--- src/rtl/alu_ctrl_pkg.sv ---
// Shared constants for the Booth multiplier control unit: one-hot state
// indices, state count and default operand width.
package alu_ctrl_pkg;

  localparam int STATE_N       = 9;
  localparam int DEFAULT_WIDTH = 8;

  typedef enum logic [3:0] {
    S_IDLE   = 4'd0,
    S_LOAD   = 4'd1,
    S_CHECK  = 4'd2,
    S_ADD    = 4'd3,
    S_SUB    = 4'd4,
    S_SHIFT  = 4'd5,
    S_OUT_HI = 4'd6,
    S_OUT_LO = 4'd7,
    S_END    = 4'd8
  } state_idx_e;

  function automatic logic is_onehot(input logic [STATE_N-1:0] v);
    return (v != '0) && ((v & (v - STATE_N'(1))) == '0);
  endfunction

endpackage

--- src/rtl/state_ff.sv ---
// One state bit of the one-hot controller: synchronous-reset flop with a
// load enable and a configurable reset value.
module state_ff #(
  parameter logic RST_VAL = 1'b0
) (
  input  logic clk,
  input  logic reset,
  input  logic en,
  input  logic d,
  output logic q
);

  always_ff @(posedge clk) begin
    if (reset)   q <= RST_VAL;
    else if (en) q <= d;
  end

endmodule

--- src/rtl/booth_control_unit.sv ---
// One-hot Booth multiplier sequencer: load, WIDTH check/add-sub/shift
// iterations, two result-bus cycles, then a one-cycle done.
module booth_control_unit
  import alu_ctrl_pkg::*;
#(
  parameter int WIDTH = DEFAULT_WIDTH,
  parameter int CNT_W = $clog2(WIDTH)
) (
  input  logic               clk,
  input  logic               reset,
  input  logic               start,
  input  logic               q0,
  input  logic               q_m1,
  output logic               load_en,
  output logic               add_en,
  output logic               sub_en,
  output logic               shift_en,
  output logic               out_hi,
  output logic               out_lo,
  output logic               busy,
  output logic               done,
  output logic [STATE_N-1:0] state
);

  logic [STATE_N-1:0] nxt;
  logic [CNT_W-1:0]   cnt;
  logic               cnt_clr;
  logic               cnt_inc;

  for (genvar i = 0; i < STATE_N; i++) begin : g_state
    state_ff #(.RST_VAL(i == int'(S_IDLE))) u_ff (
      .clk  (clk),
      .reset(reset),
      .en   (1'b1),
      .d    (nxt[i]),
      .q    (state[i])
    );
  end

  always_ff @(posedge clk) begin
    if (reset || cnt_clr) cnt <= '0;
    else if (cnt_inc)     cnt <= cnt + CNT_W'(1);
  end

  always_comb begin
    nxt     = '0;
    cnt_clr = 1'b0;
    cnt_inc = 1'b0;
    if (!is_onehot(state)) begin
      // Corrupted encoding: recover to a clean IDLE.
      nxt[S_IDLE] = 1'b1;
      cnt_clr     = 1'b1;
    end else if (state[S_IDLE]) begin
      if (start) nxt[S_LOAD] = 1'b1;
      else       nxt[S_IDLE] = 1'b1;
    end else if (state[S_LOAD]) begin
      nxt[S_CHECK] = 1'b1;
      cnt_clr      = 1'b1;
    end else if (state[S_CHECK]) begin
      case ({q0, q_m1})
        2'b01:   nxt[S_ADD]   = 1'b1;
        2'b10:   nxt[S_SUB]   = 1'b1;
        default: nxt[S_SHIFT] = 1'b1;
      endcase
    end else if (state[S_ADD] || state[S_SUB]) begin
      nxt[S_SHIFT] = 1'b1;
    end else if (state[S_SHIFT]) begin
      if (cnt == CNT_W'(WIDTH - 1)) begin
        nxt[S_OUT_HI] = 1'b1;
      end else begin
        nxt[S_CHECK] = 1'b1;
        cnt_inc      = 1'b1;
      end
    end else if (state[S_OUT_HI]) begin
      nxt[S_OUT_LO] = 1'b1;
    end else if (state[S_OUT_LO]) begin
      nxt[S_END] = 1'b1;
    end else begin
      nxt[S_IDLE] = 1'b1;
    end
  end

  assign load_en  = state[S_LOAD];
  assign add_en   = state[S_ADD];
  assign sub_en   = state[S_SUB];
  assign shift_en = state[S_SHIFT];
  assign out_hi   = state[S_OUT_HI];
  assign out_lo   = state[S_OUT_LO];
  assign done     = state[S_END];
  assign busy     = ~state[S_IDLE];

endmodule

--- config.mk ---
export PLATFORM = asap7
export DESIGN_NAME = booth_control_unit
export DESIGN_NICKNAME = d
export VERILOG_FILES = /design/src/rtl/alu_ctrl_pkg.sv /design/src/rtl/state_ff.sv /design/src/rtl/booth_control_unit.sv
export SDC_FILE = /design/constraint.sdc
export NUM_CORES = 1
export LEC_CHECK = 0
export BUFFER_PORTS_ARGS = -buffer_cell BUFx4_ASAP7_75t_R
export CAP_MARGIN = 40
export CORE_AREA = 2 2 6.4 6.6
export CORNER = WC
export DETAILED_ROUTE_END_ITERATION = 8
export DIE_AREA = 0 0 8.4 8.6
export PLACE_DENSITY = 0.82
export SLEW_MARGIN = 15
export SYNTH_ARGS = -nofsm -noshare
export SYNTH_HDL_FRONTEND = slang
export SYNTH_SLANG_ARGS = --single-unit
--- constraint.sdc ---
# times in ps, capacitances in fF
create_clock -name clk -period 1100 [get_ports clk]
set_input_delay 55 -clock clk [delete_from_list [all_inputs] [get_ports clk]]
set_output_delay 55 -clock clk [all_outputs]
set_load 2 [all_outputs]
--- asap7_excerpts/config.mk ---
# Excerpt of asap7/config.mk
# A value set with ?= is a default, which the design's own settings replace.
export DONT_USE_CELLS          = *x1p*_ASAP7* *xp*_ASAP7*
export DONT_USE_CELLS          += SDF* ICG*
export PLACE_DENSITY ?= 0.60
export MIN_ROUTING_LAYER       ?= M2
export MIN_CLK_ROUTING_LAYER   ?= M4
export MAX_ROUTING_LAYER       ?= M7
--- asap7_excerpts/tech.lef ---
# Excerpt of asap7/lef/asap7_tech_1x_201209.lef
LAYER M1
  TYPE ROUTING ;
  DIRECTION VERTICAL ;
  PITCH 0.036 ;
  WIDTH 0.018 ;
END M1
LAYER M2
  TYPE ROUTING ;
  DIRECTION HORIZONTAL ;
  WIDTH 0.018 ;
  PITCH 0.045 0.036 ;
END M2
LAYER M3
  TYPE ROUTING ;
  DIRECTION VERTICAL ;
  PITCH 0.036 ;
  WIDTH 0.018 ;
END M3
LAYER M4
  TYPE ROUTING ;
  DIRECTION HORIZONTAL ;
  PITCH 0.048 ;
  WIDTH 0.024 ;
END M4
LAYER M5
  TYPE ROUTING ;
  DIRECTION VERTICAL ;
  PITCH 0.048 ;
  WIDTH 0.024 ;
END M5
LAYER M6
  TYPE ROUTING ;
  DIRECTION HORIZONTAL ;
  PITCH 0.064 ;
  WIDTH 0.032 ;
END M6
LAYER M7
  TYPE ROUTING ;
  DIRECTION VERTICAL ;
  PITCH 0.064 ;
  WIDTH 0.032 ;
  TYPE ROUTING ;
  DIRECTION VERTICAL ;
END M7
# Excerpt of asap7/lef/asap7sc7p5t_28_R_1x_220121a.lef
SITE asap7sc7p5t
  CLASS CORE ;
  SIZE 0.054 BY 0.270 ;
END asap7sc7p5t
--- asap7_excerpts/setRC.tcl ---
# Excerpt of asap7/setRC.tcl
# Resistance in kohm and capacitance in fF, per um of wire. Final timing uses extracted values instead.
set_layer_rc -layer M2 -resistance 4.62311E-02 -capacitance 1.84542E-01
set_layer_rc -layer M3 -resistance 3.63251E-02 -capacitance 1.53955E-01
set_layer_rc -layer M4 -resistance 2.03083E-02 -capacitance 1.89434E-01
set_layer_rc -layer M5 -resistance 1.93005E-02 -capacitance 1.71593E-01
set_layer_rc -layer M6 -resistance 1.18619E-02 -capacitance 1.76146E-01
set_layer_rc -layer M7 -resistance 1.25311E-02 -capacitance 1.47030E-01
set_wire_rc -signal -resistance 3.23151E-02 -capacitance 1.73323E-01
set_wire_rc -clock -resistance 5.13971E-02 -capacitance 1.44549E-01
--- asap7_excerpts/cells.lib ---
/* Parts of the Liberty data used for synthesis and timing (excerpt, values as in the source).
   Cells: for some kinds of gate, the type with the most total area after synthesis of run 1. Some
   cells of the worst setup path after synthesis of run 1 are included. Delay tables are given for
   some arcs of that path, cut to the rows and columns near its slews and loads. The other tables
   are samples, cut to their first index points. All files have the units and conditions of the
   first. Everything else is left out. */
/* asap7/lib/NLDM/asap7sc7p5t_INVBUF_RVT_SS_nldm_220122.lib.gz */
library (asap7sc7p5t_INVBUF_RVT_SS_nldm_211120) {
  delay_model : table_lookup;
  capacitive_load_unit (1,ff);
  leakage_power_unit : "1pW";
  time_unit : "1ps";
  voltage_unit : "1V";
  nom_temperature : 100;
  nom_voltage : 0.63;
  operating_conditions (PVT_0P63V_100C) {
    process : 1;
    temperature : 100;
    voltage : 0.63;
  }
  lu_table_template (delay_template_7x7_x1) {
    variable_1 : input_net_transition;
    variable_2 : total_output_net_capacitance;
  }
  cell (BUFx2_ASAP7_75t_R) {
    area : 0.0729;
    leakage_power () {
      value : 1885.9;
    }
    pin (Y) {
      direction : output;
      function : "A";
      max_capacitance : 92.16;
    }
    pin (A) {
      direction : input;
      capacitance : 0.5065;
    }
  }
  cell (BUFx6f_ASAP7_75t_R) {
    area : 0.1458;
    pin (Y) {
      direction : output;
      function : "A";
      max_capacitance : 184.32;
      timing () {
        related_pin : "A";
        timing_sense : positive_unate;
        timing_type : combinational;
        cell_rise (delay_template_7x7_x1) {
          index_1 ("20, 40");
          index_2 ("2.88, 5.76, 11.52");
          values ( \
            "26.0903, 29.8465, 36.5101", \
            "32.6793, 36.4116, 43.1712" \
          );
        }
      }
    }
    pin (A) {
      direction : input;
      capacitance : 1.11924;
    }
  }
}
/* asap7/lib/NLDM/asap7sc7p5t_OA_RVT_SS_nldm_211120.lib.gz */
library (asap7sc7p5t_OA_RVT_SS_nldm_211120) {
  lu_table_template (delay_template_7x7_x1) {
    variable_1 : input_net_transition;
    variable_2 : total_output_net_capacitance;
  }
  cell (OA21x2_ASAP7_75t_R) {
    area : 0.10206;
    leakage_power () {
      value : 2495.68;
    }
    pin (Y) {
      direction : output;
      function : "(A1 * B) + (A2 * B)";
      max_capacitance : 92.16;
      timing () {
        related_pin : "A1";
        timing_sense : positive_unate;
        timing_type : combinational;
        cell_rise (delay_template_7x7_x1) {
          index_1 ("5, 10, 20, 40");
          index_2 ("1.44, 2.88, 5.76");
          values ( \
            "30.1973, 35.9995, 46.1266", \
            "31.7284, 37.5386, 47.669", \
            "35.1807, 40.9632, 51.1013", \
            "41.7221, 47.4843, 57.5448" \
          );
        }
      }
    }
    pin (A1) {
      direction : input;
      capacitance : 0.513005;
    }
    pin (A2) {
      direction : input;
      capacitance : 0.542924;
    }
    pin (B) {
      direction : input;
      capacitance : 0.531608;
    }
  }
}
/* asap7/lib/NLDM/asap7sc7p5t_SEQ_RVT_SS_nldm_220123.lib */
library (asap7sc7p5t_SEQ_RVT_SS_nldm_220123) {
  lu_table_template (delay_template_7x7) {
    variable_1 : input_net_transition;
    variable_2 : total_output_net_capacitance;
  }
  power_lut_template (passive_power_template_7x1) {
    variable_1 : input_transition_time;
  }
  cell (DFFHQNx1_ASAP7_75t_R) {
    area : 0.2916;
    leakage_power () {
      value : 3148.24;
    }
    pin (QN) {
      direction : output;
      function : "IQN";
      max_capacitance : 46.08;
      timing () {
        related_pin : "CLK";
        timing_sense : non_unate;
        timing_type : rising_edge;
        cell_rise (delay_template_7x7) {
          index_1 ("5, 10");
          index_2 ("5.76, 11.52");
          values ( \
            "110.158, 148.157", \
            "111.962, 149.964" \
          );
        }
      }
    }
    pin (CLK) {
      direction : input;
      capacitance : 0.446638;
      internal_power () {
        when : "(!D * !QN)";
        fall_power (passive_power_template_7x1) {
          index_1 ("5, 10, 20");
          values ( \
            "0.451302, 0.449199, 0.445102" \
          );
        }
      }
    }
    pin (D) {
      direction : input;
      capacitance : 0.524726;
    }
    ff (IQN,IQNN) {
      clocked_on : "CLK";
      next_state : "!D";
    }
  }
}
/* asap7/lib/NLDM/asap7sc7p5t_SIMPLE_RVT_SS_nldm_211120.lib.gz */
library (asap7sc7p5t_SIMPLE_RVT_SS_nldm_211120) {
  lu_table_template (delay_template_7x7_x1) {
    variable_1 : input_net_transition;
    variable_2 : total_output_net_capacitance;
  }
  cell (AND3x1_ASAP7_75t_R) {
    area : 0.08748;
    leakage_power () {
      value : 1507.8;
    }
    pin (Y) {
      direction : output;
      function : "(A * B * C)";
      max_capacitance : 46.08;
    }
    pin (A) {
      direction : input;
      capacitance : 0.548668;
    }
    pin (B) {
      direction : input;
      capacitance : 0.511133;
    }
    pin (C) {
      direction : input;
      capacitance : 0.510343;
    }
  }
  cell (AND5x2_ASAP7_75t_R) {
    area : 0.2916;
    pin (Y) {
      direction : output;
      function : "(A * B * C * D * E)";
      max_capacitance : 368.64;
      timing () {
        related_pin : "D";
        timing_sense : positive_unate;
        timing_type : combinational;
        cell_rise (delay_template_7x7_x1) {
          index_1 ("20, 40");
          index_2 ("5.76, 11.52");
          values ( \
            "77.0721, 97.7209", \
            "81.3742, 102.07" \
          );
        }
      }
    }
    pin (A) {
      direction : input;
      capacitance : 0.930814;
    }
    pin (B) {
      direction : input;
      capacitance : 0.885103;
    }
    pin (C) {
      direction : input;
      capacitance : 0.912315;
    }
    pin (D) {
      direction : input;
      capacitance : 0.881985;
    }
    pin (E) {
      direction : input;
      capacitance : 0.86807;
    }
  }
  cell (XNOR2x2_ASAP7_75t_R) {
    area : 0.16038;
    leakage_power () {
      value : 3279.96;
    }
    pin (Y) {
      direction : output;
      function : "(A * B) + (!A * !B)";
      max_capacitance : 92.16;
    }
    pin (A) {
      direction : input;
      capacitance : 0.902191;
    }
    pin (B) {
      direction : input;
      capacitance : 0.858791;
    }
  }
}
=== After elaboration in Yosys (flattened, before gate mapping) ===
Cells that the tools add are included.

* Add/sub/neg operators: 2
* Equality and inequality tests: 3
* Multiplexer cells: 28
* Bitwise operators: 5
* Reduce and logical (&&, ||, !) cells: 14

{| class="wikitable"
|+ Operator list
! operator !! number
|-
| $mux W1 || 28
|-
| $reduce_or A7 Y1 || 2
|-
| $and A9 B9 Y9 || 1
|-
| $logic_not A9 Y1 || 1
|-
| $reduce_bool A9 Y1 || 1
|-
| $sub A9 B1 Y9 const B || 1
|-
| $reduce_or A8 Y1 || 1
|-
| $reduce_or A3 Y1 || 2
|-
| $reduce_or A5 Y1 || 1
|-
| $not A1 Y1 || 4
|-
| $reduce_or A2 Y1 || 2
|-
| $reduce_or A4 Y1 || 1
|-
| $add A3 B1 Y3 const B || 1
|-
| $eq A3 B3 Y1 const B || 1
|-
| $eq A2 B1 Y1 const B || 1
|-
| $eq A2 B2 Y1 const B || 1
|-
| $logic_or A1 B1 Y1 || 2
|-
| $logic_and A1 B1 Y1 || 1
|}

* Register bits after elaboration: 12
* Output and inout bits: 17
* Word-level logic and storage cells: 62

=== Depth between registers and ports, before layout ===
Gate-level depths: netlist of run 1.

* Word-level depth: 8
* Gate-level depth with buffers: 6
* Depth with buffers taken out: 5

=== Modules after synthesis ===
A second synthesis of run 1 with hierarchy kept.

* Cell total of the unflattened synthesis: 131
* Area total of the unflattened synthesis: 15.076 µm²

{| class="wikitable"
|+ Modules (own cells, without submodules)
! module !! instances !! cells each !! area an instance (µm²) !! sequential area each (µm²)
|-
| booth_control_unit || 1 || 86 || 9.462 || 0.875
|-
| state_ff (g_state[1].u_ff ...) || 8 || 5 || 0.627 || 0.292
|-
| state_ff (g_state[0].u_ff) || 1 || 5 || 0.598 || 0.292
|}

=== Least setup slack after synthesis of run 1 ===
No wires, ideal clock.

* Path kind: register to register
* Start point: reg g_state[0].u_ff.q
* End point: reg g_state[3].u_ff.q
* Library setup time: 30.0 ps
* Arrival time: 376.8 ps
* Required time: 1,070.0 ps
* Path slack: 693.2 ps
* Cell stages (with the launch flop): 7
* Path buffers: 1
* Path through: DFFHQNx1 AND3x4 AND3x1 OA21x2 OA21x2 BUFx6f AND5x2

* Longest elaborated chain between the ends: 6

{| class="wikitable"
|+ Ends and longest elaborated chain
! what !! line !! text
|-
| start, declared || state_ff.sv:10 || <nowiki>output logic q</nowiki>
|-
| start signal, assigned || state_ff.sv:14 || <nowiki>if (reset) q <= RST_VAL;</nowiki>
|-
| start signal, assigned || state_ff.sv:15 || <nowiki>else if (en) q <= d;</nowiki>
|-
| $sub A9 B1 Y9 || alu_ctrl_pkg.sv:21 || <nowiki>return (v != '0) && ((v & (v - STATE_N'(1))) == '0);</nowiki>
|-
| $and A9 B9 Y9 || alu_ctrl_pkg.sv:21 ||
|-
| $logic_not A9 Y1 || alu_ctrl_pkg.sv:21 ||
|-
| $logic_and A1 B1 Y1 || alu_ctrl_pkg.sv:21 ||
|-
| $not A1 Y1 (no source line) || n/a ||
|-
| $reduce_or A5 Y1 (no source line) * || n/a ||
|-
| end signal, assigned || state_ff.sv:14 ||
|-
| end signal, assigned || state_ff.sv:15 ||
|-
| end, declared || state_ff.sv:10 ||
|}

Mark *: on every way between the ends. The rest lies on a longest branch, timed or not.
A chain may end at the register's enable or synchronous reset.

=== Final worst setup path of run 1 ===
* Start point: reg g_state[0].u_ff.q
* End point: reg g_state[4].u_ff.q

* Longest elaborated chain between the ends: 6

{| class="wikitable"
|+ Ends and longest elaborated chain
! what !! line
|-
| $sub A9 B1 Y9 || alu_ctrl_pkg.sv:21
|-
| $and A9 B9 Y9 || alu_ctrl_pkg.sv:21
|-
| $logic_not A9 Y1 || alu_ctrl_pkg.sv:21
|-
| $logic_and A1 B1 Y1 || alu_ctrl_pkg.sv:21
|-
| $not A1 Y1 (no source line) || n/a
|-
| $reduce_or A5 Y1 (no source line) * || n/a
|-
| end signal, assigned || state_ff.sv:14
|-
| end signal, assigned || state_ff.sv:15
|-
| end, declared || state_ff.sv:10
|}

Marked as above.

=== Use of the excerpt's cells after synthesis of run 1 ===
{| class="wikitable"
|+ Instances and area
! library cell !! number !! area of all instances (µm²)
|-
| DFFHQNx1 || 12 || 3.499
|-
| AND3x1 || 8 || 0.700
|-
| BUFx2 || 9 || 0.656
|-
| AND5x2 || 2 || 0.583
|-
| OA21x2 || 5 || 0.510
|-
| XNOR2x2 || 3 || 0.481
|-
| BUFx6f || 1 || 0.146
|-
| types not in the excerpt (16) || 40 || 3.543
|-
| total || 80 || 10.119
|}

=== Worst setup path after synthesis of run 1, arc by arc ===
No wires, ideal clock.

* Path kind: register to register
* Launch clock arrival: 0.0 ps

{| class="wikitable"
|+ Arcs
! library cell !! timing arc !! edge in and out !! input slew (ps) !! output load (fF) !! cell delay (ps) !! output arrival (ps)
|-
| DFFHQNx1 || CLK to QN || rise to rise || 0.0 || 7.04 || 116.8 || 116.8
|-
| AND3x4 || B to Y || rise to rise || 114.4 || 2.33 || 61.2 || 178.0
|-
| AND3x1 || B to Y || rise to rise || 22.9 || 1.04 || 40.6 || 218.6
|-
| OA21x2 || B to Y || rise to rise || 25.2 || 0.51 || 32.8 || 251.4
|-
| OA21x2 || A1 to Y || rise to rise || 13.0 || 2.02 || 35.1 || 286.5
|-
| BUFx6f || A to Y || rise to rise || 23.1 || 6.46 || 31.7 || 318.2
|-
| AND5x2 || D to Y || rise to rise || 21.6 || 0.52 || 58.7 || 376.8
|}

* Arrival time: 376.8 ps
* Required time: 1,070.0 ps
* Path slack: 693.2 ps

==> impl_metrics.yaml, run 1 <==
drt:
  totalWireLength_um: 200
  drc: 0
  drt-pass1-iter-count: 2
  drt_iter0_drc: 11
  routedWlPerCell_um: 1.59
  viasPerCell: 5.64
  vias: 711
  ant_nets: 0
run_status:
  status: "completed"
floorplan:
  coreArea_um2: 18.7
  rows: 16
  dieHeight_um: 8.60
  die_width_um: 8.40
  die_area_um2: 72.2
  io_pins: 22
  start_util: 0.542
sta:
  fin_tns_setup_ps: 0
  slew_violations: 0
  hold_viol: 0
  setup_viol: 0
  worst_pin_slew_ps: 116
  fin_skew_ps: 4.19
  max_freq_mhz: 2370
  max_slew_margin: 0.637
  rsz0062_at_grt: "false"
  fin_crit_sh: 0.384
  min_period_ps: 423
critical_path:
  cp_max_fo: 12
  worstPathArrival_ps: 461
  critPathLaunchType: "flip-flop"
  end_kind: "flip-flop"
  worst-setup-path-type: "reg2reg"
  crit_required_ps: 1139
placement:
  port_buffers: 21
  place_congestion: 0.493
  hpwl_um: 167
cells_and_area:
  n_fill_cell: 100
  drive_gt1_frac: 0.553
  syn_to_final_growth_pct: 24.6
  seq_area_um2: 3.50
  final_nets: 101
  antennaDiodeCount: 0
  multi_input_area_um2: 5.15
yosys:
  synth_fa_ha_area_frac: 0.0130
  synth.most_common_cell: "DFFHQNx1"
  synthArstFlopShare: 0
  synth-xor-area-share: 0.0476
  synth_cell_type_count: 23
  syn_inst: 80
  synth_compound_area_frac: 0.0793
  synthTopCellsByArea: "DFFHQNx1 (35%), AND3x1 (6.9%), BUFx2 (6.5%), AND5x2 (5.8%), AND2x2 (5.2%)"
  netlist_area_um2: 10.1
  yosysSeqAreaShare: 0.346
  syn_nets: 85
  yosys_warnings: 1
  netlist.top_cell.by_area: "DFFHQNx1"
  syn_avg_cell_area_um2: 0.126
  synth_comb_area_leader: "simple AND/OR/NAND/NOR gates"
  synth-simple-area-share: 0.369
  synth_top_area_frac: 0.346
  ys_ff_latch: 12
  synth_common_cells: "DFFHQNx1 (12), INVx1 (10), BUFx2 (9)"
  ys.flop_type: "DFFHQNx1"
global_route:
  grt_max_degree: 13
  grt_overflow: 0
  grt_pass1_vias: 706
  grt_pass1_wl_um: 340
  grt_usage: 0.0363
power_and_ir_drop:
  power_leakage_nw: 198
  totalPowerFinal_mw: 0.0219
  power_density_mw_per_mm2: 1730
  irDropWorstVdd_v: 0.000649
cts:
  clkTransAtPathRegs_ps: 34
  cts_root_buffer: "BUFx2"
  cts_hold_buf: 0
  numCtsBuffers: 3
  insertion_delay_ps: 60
  cts_tree: "done"
  cts_setup_buffers: 0
  clock-sinks: 12
  cts_buffer_depth: 2
  cts_resized: 0
  cts_max_level: 1
job:
  maxCapViolCount: 0
worst_hold_path:
  hp-class: "in2reg"
-- worst max-delay path, cell delays in order, from the launching register on --
cell and delay, ps:
DFFHQNx1 127, AND3x4 63, AND3x1 44, OA21x2 35, OA21x2 59, AND5x1 70
-- state kept, by name, summed over array words and instances (netlist names) --
signal,cells
cnt,3
g_state.u_ff.q,9
-- metal layers --
layer | vias up | wire length, um | global-route usage
M3 | 37 | 97 | 0.0707
M4 | 16 | 15 | 0.0157
M6 | 0 | 0 | 0
M5 | 0 | 11 | 0.0172
M7 | - | 0 | 0
M1 | 293 | - | -
M2 | 365 | 75 | 0.0731
-- area by class of cell --
cell class              count  area share
multi-input cells          44       0.408
well taps                  32      0.0740
clock buffers               3      0.0173
flip-flops and latches     12       0.277
inverters                  14      0.0532
repair buffers             21       0.170
-- through the flow --
stage | cell area [um^2] | util | hold slack, ps | setup WS (ps) | std cells
floorplan | 10.1 | - | 62.2 | 693 | 80
global placement | 12.4 | 0.664 | 103 | 689 | 123
detailed placement | 12.4 | 0.664 | 103 | 683 | 123
CTS | 12.6 | 0.676 | 33.8 | 682 | 126
global route | 12.6 | 0.676 | 28.9 | 669 | 126
finish | 12.6 | 0.676 | 33.4 | 677 | 126
-- final timing paths --
kind / slack [ps] / endpoint / startpoint / depth (start not counted)
worst max-delay path: 677 / g_state[4].u_ff.q$_SDFF_PP0_ / g_state[0].u_ff.q$_SDFF_PP1_ / 5
worst min-delay path: 33 / g_state[1].u_ff.q$_SDFF_PP0_ / start / 2
worst max register to register: 677 / g_state[4].u_ff.q$_SDFF_PP0_ / g_state[0].u_ff.q$_SDFF_PP1_ / 5
worst min register to register: 112 / g_state[7].u_ff.q$_SDFF_PP0_ / g_state[6].u_ff.q$_SDFF_PP0_ / 2
-- cell usage in the layout, fill, tap and decap left out, types with 3 or more instances in the layout --
master | netlist | routed
BUFx4 | 0 | 21
DFFHQNx1 | 12 | 12
INVx1 | 10 | 10
AND3x1 | 8 | 8
AND2x2 | 6 | 6
OA21x2 | 5 | 5
INVx2 | 4 | 4
XNOR2x2 | 3 | 3
AND5x1 | 3 | 3
AND4x2 | 3 | 3
BUFx2 | 9 | 3
-- kinds of logic after synthesis --
group	Yosys count
AO/OA/AOI/OAI	8
flip-flops	12
XOR/XNOR	3
buffers and inverters	24
AND/OR/NAND/NOR	32
adder cells (fa/ha/maj)	1
-- power breakdown --
group | switching (mW) | internal (mW) | total [mW]
sequential | 0.000569 | 0.0105 | 0.0111
clock | 0.00315 | 0.00219 | 0.00534
combinational | 0.00245 | 0.00280 | 0.00541
Power figures use the tool's default switching activity.
==> run 2, diff against run 1 <==
ABC_AREA = 1   (was unset)
CORE_AREA = 2 2 7.2 7.4   (was 2 2 6.4 6.6)
DIE_AREA = 0 0 9.2 9.4   (was 0 0 8.4 8.6)
PLACE_DENSITY = 0.74   (was 0.82)
clock period = 360 ps   (was 1100 ps; I/O delays follow)
==> run 2 against run 1 <==
  * The run now ends with setup timing unresolved
  * Combinational power increased to 6.1 times the previous value
  * Final area increased by 44%
  * Flip-flop and latch count unchanged
  * Sequential share of layout area decreased by 8.5 points
  * Routed wire length increased by 22%
  * Non-clock buffer count increased by 38
  * Sequential power increased to 2.9 times the previous value
  * Worst hold slack got worse by 24 ps
  * Critical path depth increased by 5
  * Clock skew increased by 0.10 ps
  * Highest routed layer unchanged
  * Clock power increased to 3.1 times the previous value
==> impl_metrics.yaml, run 2 <==
sta:
  max_freq_mhz: 2510
  rsz0062_at_grt: "true"
  fin_skew_ps: 4.29
  worst_hold_slack_ps: 9.17
  finalWorstSetupSlack_ps: -38.0
  slew_violations: 0
  min_period_ps: 398
  setup_viol: 12
  hold_viol: 0
  max_slew_margin: 0.735
  worst_pin_slew_ps: 84.8
  fin_tns_setup_ps: -344
  fin_crit_sh: 1.11
yosys:
  synth_top_area_frac: 0.284
  yosys_warnings: 1
  yosysSeqAreaShare: 0.284
  ys.flop_type: "DFFHQNx1"
  synth-simple-area-share: 0.418
  netlist.top_cell.by_area: "DFFHQNx1"
  synth_compound_area_frac: 0.150
  synthArstFlopShare: 0
  synth_comb_area_leader: "simple AND/OR/NAND/NOR gates"
  synth_common_cells: "DFFHQNx1 (12), NOR2x1 (12), BUFx2 (9), INVx1 (9)"
  synthTopCellsByArea: "DFFHQNx1 (28%), NOR2x1 (8.5%), AOI21x1 (7.6%), NAND2x2 (5.9%), AND2x2 (5.7%)"
  synth-xor-area-share: 0.0130
  syn_inst: 102
  ys_ff_latch: 12
  synth_cell_type_count: 25
  syn_nets: 107
  synth_fa_ha_area_frac: 0
  netlist_area_um2: 12.3
  syn_avg_cell_area_um2: 0.121
power_and_ir_drop:
  power_leakage_nw: 297
  irDropWorstVdd_v: 0.00212
  power_density_mw_per_mm2: 4510
floorplan:
  dieHeight_um: 9.40
  coreArea_um2: 26.3
  die_area_um2: 86.5
  start_util: 0.468
  die_width_um: 9.20
  io_pins: 22
  rows: 19
drt:
  wl_m2_um: 82
  viasPerCell: 4.93
  totalWireLength_um: 244
  drc: 0
  drt_iter0_drc: 2
  wl_m3_um: 134
  wl_m4_um: 13
  vias: 941
  routedWlPerCell_um: 1.28
  ant_nets: 0
  drt-pass1-iter-count: 3
cells_and_area:
  stdcell_count: 191
  reg_top3: "g_state.u_ff.q (9), cnt (3)"
  multi_input_area_um2: 7.22
  n_fill_cell: 160
  largest_reg_flops: 9
  final_cell_mix: "BUFx2 (33), BUFx4 (21), NOR2x1 (12), DFFHQNx1 (12), INVx1 (9)"
  final_nets: 160
  final_util: 0.689
  drive_gt1_frac: 0.569
  largest_register: "g_state.u_ff.q"
  final_area_um2: 18.1
  antennaDiodeCount: 0
  final_common_cell: "BUFx2"
  syn_to_final_growth_pct: 47.4
  seq_area_um2: 3.50
worst_hold_path:
  hold_depth: 3
  holdPathEnd: "g_state[3].u_ff.q$_SDFF_PP0_"
  hp-class: "in2reg"
  hold_path_startpoint: "q0"
placement:
  dpl_cell_area_um2: 17.1
  hpwl_um: 215
  port_buffers: 21
  dp.cells: 179
  place_congestion: 0.489
critical_path:
  crit_family: "simple AND/OR/NAND/NOR gates"
  reg2reg_to: "cnt[0]$_SDFFE_PP0P_"
  path_buf_inv: 3
  crit_required_ps: 399
  path_cells: "BUFx6f > AND2x4 > AND2x4 > INVx4 > AOI21x1 > NAND2x2 > NOR2x2 > BUFx3 > NAND3x1 > AOI21x1"
  max_stage_delay_ps: 109
  worst-setup-path-type: "reg2reg"
  r2r_cells: 10
  cp.depth: 10
  worstPathArrival_ps: 437
  end_kind: "flip-flop"
  cp_max_fo: 6
  r2r_start: "g_state[1].u_ff.q$_SDFF_PP0_"
  critPathSlowestCell: "DFFHQNx1"
  r2r_slack_ps: -38
  critPathLaunchType: "flip-flop"
global_route:
  grt_overflow: 0
  grt_pass1_vias: 976
  grt_max_degree: 8
  grt_pass1_wl_um: 411
  grt_usage: 0.0364
cts:
  cts_buffer_depth: 2
  clock-sinks: 12
  insertion_delay_ps: 60
  clkTransAtPathRegs_ps: 34
  cts_root_buffer: "BUFx2"
  cts_tree: "done"
  cts_max_level: 1
  numCtsBuffers: 3
run_status:
  status: "complete, but fails checks"
  violations: "setup timing"
job:
  maxCapViolCount: 0
## run 2: changes by cell type after synthesis, sizes merged, moves of 4 or more
cell / change
AOI21: +8
AND5: -5
OA21: -4
AND3: -5
NAND2: +10
AND4: -4
NOR2: +13
OAI21: +4
## run 2: layout make-up
cell class / count / share of cell area
clock buffers: 3 / 0.0121
inverters: 14 / 0.0426
multi-input cells: 65 / 0.398
flip-flops and latches: 12 / 0.193
well taps: 38 / 0.0611
repair buffers: 59 / 0.293
## run 2: how the worst max path moves through the flow
stage	from	to	slack, ps
floorplan	g_state[2].u_ff.q$_SDFF_PP0_	cnt[0]$_SDFFE_PP0P_	-44
finish	g_state[1].u_ff.q$_SDFF_PP0_	cnt[0]$_SDFFE_PP0P_	-38
detailed placement	g_state[2].u_ff.q$_SDFF_PP0_	cnt[1]$_SDFFE_PP0P_	-44
CTS	g_state[1].u_ff.q$_SDFF_PP0_	g_state[8].u_ff.q$_SDFF_PP0_	-43
global placement	g_state[1].u_ff.q$_SDFF_PP0_	cnt[2]$_SDFFE_PP0P_	-40
global route	g_state[1].u_ff.q$_SDFF_PP0_	cnt[0]$_SDFFE_PP0P_	-56
## run 2: cells by family after synthesis
family / after synthesis
buffers and inverters: 25
XOR/XNOR: 1
AND/OR/NAND/NOR: 47
flip-flops: 12
AO/OA/AOI/OAI: 17
## run 2: metal layers
metal	global-route usage	part of all wire
M2	0.0613	0.34
M3	0.0835	0.55
M4	0.0142	0.053
M5	0.0166	0.057
M6	0	0
M7	0	0
## run 2: repair_timing
item                       CTS  global route
setup buffers                7             1
gates resized for setup      3             0
hold endpoints to repair     1             0
setup endpoints to repair   12            12
pin swaps                   13             4
hold buffers                 1             0
## run 2: report_power, final
| group | switching [mW] | internal, mW |
|---|---|---|
| logic | 0.0156 | 0.0169 |
| clock network | 0.00959 | 0.00669 |
| registers | 0.000647 | 0.0321 |
## run 2: worst min-delay path, delay by kind of cell
| kind | cells | cell delay, ps |
|---|---|---|
| buffers and inverters | 1 | 28 |
| AND/OR/NAND/NOR | 2 | 45 |
## run 2: through the flow
step / setup slack, ps / total power, mW
floorplan: -44.4 / 0.0541
global placement: -40.0 / 0.0647
detailed placement: -43.7 / 0.0651
CTS: -43.5 / 0.0817
global route: -56.5 / 0.0846
finish: -38.0 / 0.0818
